## config.mk

```make
export PLATFORM = ihp-sg13g2
export DESIGN_NAME = bvh_fetch_arbiter
export DESIGN_NICKNAME = d
export VERILOG_FILES = /design/src/rtl/bvh_fetch_arbiter_pkg.sv /design/src/rtl/bvh_rr_picker.sv /design/src/rtl/bvh_fetch_arbiter.sv
export SDC_FILE = /design/constraint.sdc
export NUM_CORES = 1
export LEC_CHECK = 0
export BUFFER_PORTS_ARGS = -buffer_cell sg13g2_buf_2
export CAP_MARGIN = 30
export CORE_AREA = 20 20 374 377
export CTS_BUF_LIST = sg13g2_buf_2 sg13g2_buf_4 sg13g2_buf_8
export CTS_CLUSTER_DIAMETER = 50
export DETAILED_ROUTE_END_ITERATION = 8
export DIE_AREA = 0 0 394 397
export PLACE_DENSITY = 0.41
export SKIP_CTS_REPAIR_TIMING = 1
export SKIP_LAST_GASP = 1
export SLEW_MARGIN = 5
export SYNTH_ARGS = -nofsm -noshare
export SYNTH_HDL_FRONTEND = slang
export SYNTH_SLANG_ARGS = --single-unit
```

## constraint.sdc

```tcl
create_clock -name clk -period 1.3 [get_ports clk]
set_input_delay 0.13 -clock clk [delete_from_list [all_inputs] [get_ports clk]]
set_output_delay 0.13 -clock clk [all_outputs]
set_load 0.03 [all_outputs]
```

## src/rtl/bvh_fetch_arbiter_pkg.sv

```systemverilog
// bvh_fetch_arbiter_pkg: shared widths and types for the BVH fetch arbiter.
package bvh_fetch_arbiter_pkg;
    localparam int BVH_PRIMITIVE_INDEX_WIDTH  = 16;
    localparam int BVH_PRIMITIVE_AMOUNT_WIDTH = 8;
    localparam int BVH_FETCH_ID_WIDTH         = 4;

    typedef enum logic {BFK_Node = 1'b0, BFK_Primitive = 1'b1} BVHFetchKind;
    typedef enum logic {BFS_Idle = 1'b0, BFS_Burst = 1'b1} BVHFetchState;

    typedef struct packed {
        logic                          Valid;
        logic [BVH_FETCH_ID_WIDTH-1:0] Id;
        logic                          Last;
    } BVHFetchTag;
endpackage

```

## src/rtl/bvh_rr_picker.sv

```systemverilog
// bvh_rr_picker: combinational round-robin picker, searching upward from rr_i with wrap.
module bvh_rr_picker #(
    parameter int N  = 4,
    parameter int IW = $clog2(N)
) (
    input  logic [N-1:0]  req_i,
    input  logic [IW-1:0] rr_i,
    output logic [N-1:0]  gnt_o,
    output logic [IW-1:0] idx_o,
    output logic          any_o
);
    always_comb begin
        gnt_o = '0;
        idx_o = '0;
        any_o = 1'b0;
        for (int k = 0; k < N; k++) begin
            if (!any_o && req_i[(int'(rr_i) + k) % N]) begin
                any_o = 1'b1;
                idx_o = IW'((int'(rr_i) + k) % N);
            end
        end
        gnt_o[idx_o] = any_o;
    end
endmodule

```

## src/rtl/bvh_fetch_arbiter.sv

```systemverilog
// bvh_fetch_arbiter: round-robin sharing of one fixed-latency BVH read port among burst requesters.
module bvh_fetch_arbiter
    import bvh_fetch_arbiter_pkg::*;
#(
    parameter int NUM_REQ     = 4,
    parameter int AW          = BVH_PRIMITIVE_INDEX_WIDTH,
    parameter int CW          = BVH_PRIMITIVE_AMOUNT_WIDTH,
    parameter int DW          = 512,
    parameter int MEM_LATENCY = 2
) (
    input  logic                  clk,
    input  logic                  resetn,
    input  logic [NUM_REQ-1:0]    req_valid,
    input  logic [NUM_REQ-1:0]    req_kind,
    input  logic [NUM_REQ*AW-1:0] req_start,
    input  logic [NUM_REQ*CW-1:0] req_count,
    output logic [NUM_REQ-1:0]    req_ack,
    output logic [NUM_REQ-1:0]    req_done,
    output logic [NUM_REQ-1:0]    rsp_valid,
    output logic                  rsp_last,
    output logic [DW-1:0]         rsp_data,
    output logic                  mem_rd_en,
    output logic                  mem_rd_kind,
    output logic [AW-1:0]         mem_rd_addr,
    input  logic [DW-1:0]         mem_rd_data,
    output logic                  busy
);
    localparam int IW = $clog2(NUM_REQ);

    BVHFetchState       state_q, state_d;
    BVHFetchKind        cur_kind_q, cur_kind_d;
    logic [IW-1:0]      rr_q, rr_d, cur_id_q, cur_id_d;
    logic [AW-1:0]      cur_addr_q, cur_addr_d;
    logic [CW-1:0]      rem_q, rem_d;
    logic [NUM_REQ-1:0] ack_q, ack_d, zdone_q, zdone_d;
    BVHFetchTag         tag_q [MEM_LATENCY];
    BVHFetchTag         push, out_tag;
    logic [NUM_REQ-1:0] gnt;
    logic [IW-1:0]      idx;
    logic               any, inflight;

    // The requester just acked still holds req_valid for one more cycle; mask it out.
    bvh_rr_picker #(.N(NUM_REQ), .IW(IW)) u_picker (
        .req_i(req_valid & ~ack_q),
        .rr_i (rr_q),
        .gnt_o(gnt),
        .idx_o(idx),
        .any_o(any)
    );

    always_comb begin
        state_d    = state_q;
        rr_d       = rr_q;
        cur_id_d   = cur_id_q;
        cur_kind_d = cur_kind_q;
        cur_addr_d = cur_addr_q;
        rem_d      = rem_q;
        ack_d      = '0;
        zdone_d    = '0;
        if (state_q == BFS_Idle) begin
            if (any) begin
                cur_id_d   = idx;
                cur_kind_d = BVHFetchKind'(req_kind[idx]);
                cur_addr_d = req_start[idx*AW +: AW];
                rem_d      = req_count[idx*CW +: CW];
                rr_d       = (idx == IW'(NUM_REQ - 1)) ? '0 : idx + IW'(1);
                ack_d      = gnt;
                zdone_d    = (rem_d == '0) ? gnt : '0;
                state_d    = (rem_d == '0) ? BFS_Idle : BFS_Burst;
            end
        end else begin
            cur_addr_d = cur_addr_q + AW'(1);
            rem_d      = rem_q - CW'(1);
            state_d    = (rem_q == CW'(1)) ? BFS_Idle : BFS_Burst;
        end
    end

    always_ff @(posedge clk or negedge resetn) begin
        if (!resetn) begin
            state_q    <= BFS_Idle;
            rr_q       <= '0;
            cur_id_q   <= '0;
            cur_kind_q <= BFK_Node;
            cur_addr_q <= '0;
            rem_q      <= '0;
            ack_q      <= '0;
            zdone_q    <= '0;
        end else begin
            state_q    <= state_d;
            rr_q       <= rr_d;
            cur_id_q   <= cur_id_d;
            cur_kind_q <= cur_kind_d;
            cur_addr_q <= cur_addr_d;
            rem_q      <= rem_d;
            ack_q      <= ack_d;
            zdone_q    <= zdone_d;
        end
    end

    assign push = '{Valid: mem_rd_en, Id: BVH_FETCH_ID_WIDTH'(cur_id_q), Last: rem_q == CW'(1)};

    always_ff @(posedge clk or negedge resetn) begin
        if (!resetn) begin
            for (int i = 0; i < MEM_LATENCY; i++) tag_q[i] <= '0;
        end else begin
            tag_q[0] <= push;
            for (int i = 1; i < MEM_LATENCY; i++) tag_q[i] <= tag_q[i-1];
        end
    end

    always_comb begin
        inflight = 1'b0;
        for (int i = 0; i < MEM_LATENCY; i++) inflight = inflight | tag_q[i].Valid;
    end

    assign out_tag     = tag_q[MEM_LATENCY-1];
    assign mem_rd_en   = (state_q == BFS_Burst);
    assign mem_rd_kind = mem_rd_en & (cur_kind_q == BFK_Primitive);
    assign mem_rd_addr = cur_addr_q;
    assign rsp_valid   = out_tag.Valid ? (NUM_REQ'(1) << out_tag.Id) : '0;
    assign rsp_last    = out_tag.Valid & out_tag.Last;
    assign rsp_data    = mem_rd_data;
    assign req_ack     = ack_q;
    assign req_done    = (rsp_valid & {NUM_REQ{rsp_last}}) | zdone_q;
    assign busy        = (state_q != BFS_Idle) | inflight;
endmodule
```

==> results.py <==
metrics = {
    "synthesis": {
        "synthesis.yosys.warnings": 1,
        "syn_nets": 1407,
        "ys_seq_elements": 46,
        "synth.yosys.seq_area_share_pct": 25.1,
        "post_synth_inst_count": 789,
        "synthDistinctLibCells": 32,
        "netlist.area_leader.share_pct": 42.1,
        "mapped_avg_cell_area_um2": 11.4,
        "netlist.top_cell.by_area": "buf_1",
        "syn-cell-area_mm2": 0.00899,
        "synth.area.top_cells": "buf_1, dfrbpq_1, mux4_1",
    },
    "cells_and_area": {
        "mostFrequentLayoutCell": "buf_2",
        "mostFrequentLayoutCells": "buf_2, buf_1, dfrbpq_1",
        "antennaDiodeCount": 0,
        "layout-area-overhead-vs-synth_pct": -13.7,
        "postLayoutCoreUtil_pct": 6.24,
        "final_layout_size_suffix_gt1_share_pct": 43.5,
        "final_nets": 1116,
        "final_cell_area_mm2": 0.00776,
    },
    "sta": {
        "layout_worst_path_cycle_share_pct": 112,
        "post-route-worst-setup-slack_ns": -0.157,
        "final_hold_viol_count": 0,
        "worst_pin_slew_ns": 0.261,
        "maxClockFrequency_mhz": 686,
        "rsz0062_at_grt": "yes",
        "timing_max_transition_violations_final": 0,
        "worst_clock_skew_ns": 0.0101,
        "fin_tns_setup_ns": -1.02,
        "timing.final.setup_violations": 19,
        "max_fanout_violation_count": 0,
        "relSlewSlack_pct": 89.6,
        "finalCriticalPeriod_ns": 1.46,
    },
    "global_route": {
        "grt_max_degree": 9,
        "number_of_antenna_violations_at_the_first_check_in_global_routing": 0,
        "global_route.overflow_total": 0,
        "grt.total_usage_pct": 8.35,
        "grt_pass1_wl_um": 116000,
        "first_global_vias": 4086,
    },
    "place": {
        "place_ws_ns": -0.204,
        "gp_congestion": 0.756,
        "placed_cell_area_mm2": 0.00707,
        "detailed_place_hpwl_um": 101000,
        "buffer_ports.inserted": 137,
    },
    "route": {
        "route.vias.total": 3730,
        "mean_number_of_vias_per_cell": 7.42,
        "metal3_length_um": 52600,
        "drt_wl_total_um": 107000,
        "wirelength_metal2_um": 46000,
        "drt-wirelength-per-cell_um": 212,
        "detailroute.wirelength.metal4_um": 7520,
        "drc_errors": 0,
        "ant_nets": 0,
        "detailedRoute.firstPassIterationCount": 6,
        "drtIter0Drc": 191,
    },
    "floorplanning": {
        "die-area_mm2": 0.156,
        "initial_utilization_pct": 7.23,
        "n_tap_cell": 0,
        "die_outline_height_um": 397,
        "rows": 93,
        "num_io_pins": 1162,
        "floorplan.die.width_um": 394,
        "coreArea_mm2": 0.124,
    },
    "setup_path": {
        "cp_data_required_time_ns": 1.37,
        "startpoint": "rr_q[1]$_DFFE_PN0P_",
        "ff2ff_path_depth": 9,
        "worst_setup_path_end_kind": "register",
        "ff2ff_setup_slack_ns": -0.16,
        "timing.setup.critical_path_class": "reg2reg",
        "endpoint": "mem_rd_en$_DFF_PN0_",
        "rr_startpoint": "rr_q[1]$_DFFE_PN0P_",
        "cp.arrival_ns": 1.52,
        "cp_startpoint_kind": "register",
        "worstPathMaxFanout": 6,
        "r2r_path_end": "mem_rd_en$_DFF_PN0_",
    },
    "power_and_ir_drop": {
        "worst_ir_drop_vdd_uv": 11300,
        "power_w": 0.00772,
        "leakage_nw": 7310,
        "pwr_density_cell_mw_per_mm2": 995,
    },
    "clock_tree": {
        "clock_sink_count": 46,
        "tritoncts": "done",
        "clk-insertion-delay-late_ns": 0.19,
        "clkTransAtPathRegs_ns": 0.04,
        "number_of_h_tree_branching_levels": 3,
        "clock_tree.root_cell": "buf_8",
        "cts.path.max_buffers": 2,
        "cts_buffers": 9,
    },
    "run": {
        "max-cap-violations": 0,
    },
    "outcome": {
        "failed_checks": "setup timing",
        "status": "finished with violations",
    },
    "hold_path": {
        "worstHoldPathType": "reg2reg",
    },
}
[synth_stat cells (all sizes together)]
cell    number
buf        530
nand3b       2
nor2b       11
a21oi       19
nor2        18
xor2         2
nor3        12
mux4        25
and4         1
a21o         9
or3          2
dfrbpq      46
nand2       17
mux2         8
a221oi       6
nand4        1
and2         8
or2          1
o21ai       20
and3         7
nand3        8
xnor2        2
inv         20
nor4         5
or4          1
nand2b       8
[routing by layer]
layer	vias up	share of wire, %	track usage, %
Metal1	1516	-	-
Metal2	1940	43	16.1
Metal3	222	49	14.6
Metal4	52	7.0	2.83
Metal5	-	0.51	0.102
[layout make-up]
cell class	instances	area [um^2]
repair buffers	228	2350
clock buffers	14	258
inverters	20	112
multi-input cells	193	2760
flip-flops and latches	46	2270
fillers	9562	117000
clock inverters	2	10.9
[stage by stage]
stage	hold WS (ns)	instances
2_1_floorplan	0.184	789
6_report	0.186	503
4_1_cts	0.190	489
5_1_grt	0.195	503
3_3_place_gp	0.186	473
3_5_place_dp	0.184	473
[cells by family (layout without fill, tap and decap cells)]
kind of cell              Yosys count  after routing  synth area share [%]
muxes                              33             33                  12.2
buffers and inverters             550            264                  45.1
and+or+nand+nor                   102            102                  10.8
xor gates and xnor gates            4              4                 0.646
AOI/OAI and AO/OA                  54             54                  6.18
DFF                                46             46                  25.1
[power breakdown]
group | switching [W] | internal, W
Sequential | 0.000269 | 0.00266
Combinational | 0.00177 | 0.00198
Clock | 0.000438 | 0.000588
[sequential cells by signal (all words and copies together) (netlist names)]
name         count
mem_rd_addr     16
rem_q            8
out_tag          4
req_ack          4
tag_q            4
zdone_q          4
cur_id_q         2
rr_q             2
cur_kind_q       1
mem_rd_en        1
[how the worst min path moves through the flow]
stage                             startpoint                    to  cells after the start
after floorplan           tag_q[6]$_DFF_PN0_  out_tag[0]$_DFF_PN0_                      0
after global placement    tag_q[6]$_DFF_PN0_  out_tag[0]$_DFF_PN0_                      0
after detailed placement  tag_q[7]$_DFF_PN0_  out_tag[1]$_DFF_PN0_                      0
after CTS                             resetn  rem_q[3]$_DFFE_PN0P_                      1
after global routing                  resetn  rem_q[3]$_DFFE_PN0P_                      1
final                     tag_q[7]$_DFF_PN0_  out_tag[1]$_DFF_PN0_                      0
[worst max-delay path: stages, from the launching register on]
cell and delay [ns]:
dfrbpq_2 0.20, buf_2 0.08, nor2b_2 0.03, o21ai_1 0.11, a21o_1 0.15, buf_8 0.09
mux4_1 0.25, nor4_2 0.19, nand2_2 0.12, a21o_1 0.12
(Power assumes the default switching activity.)
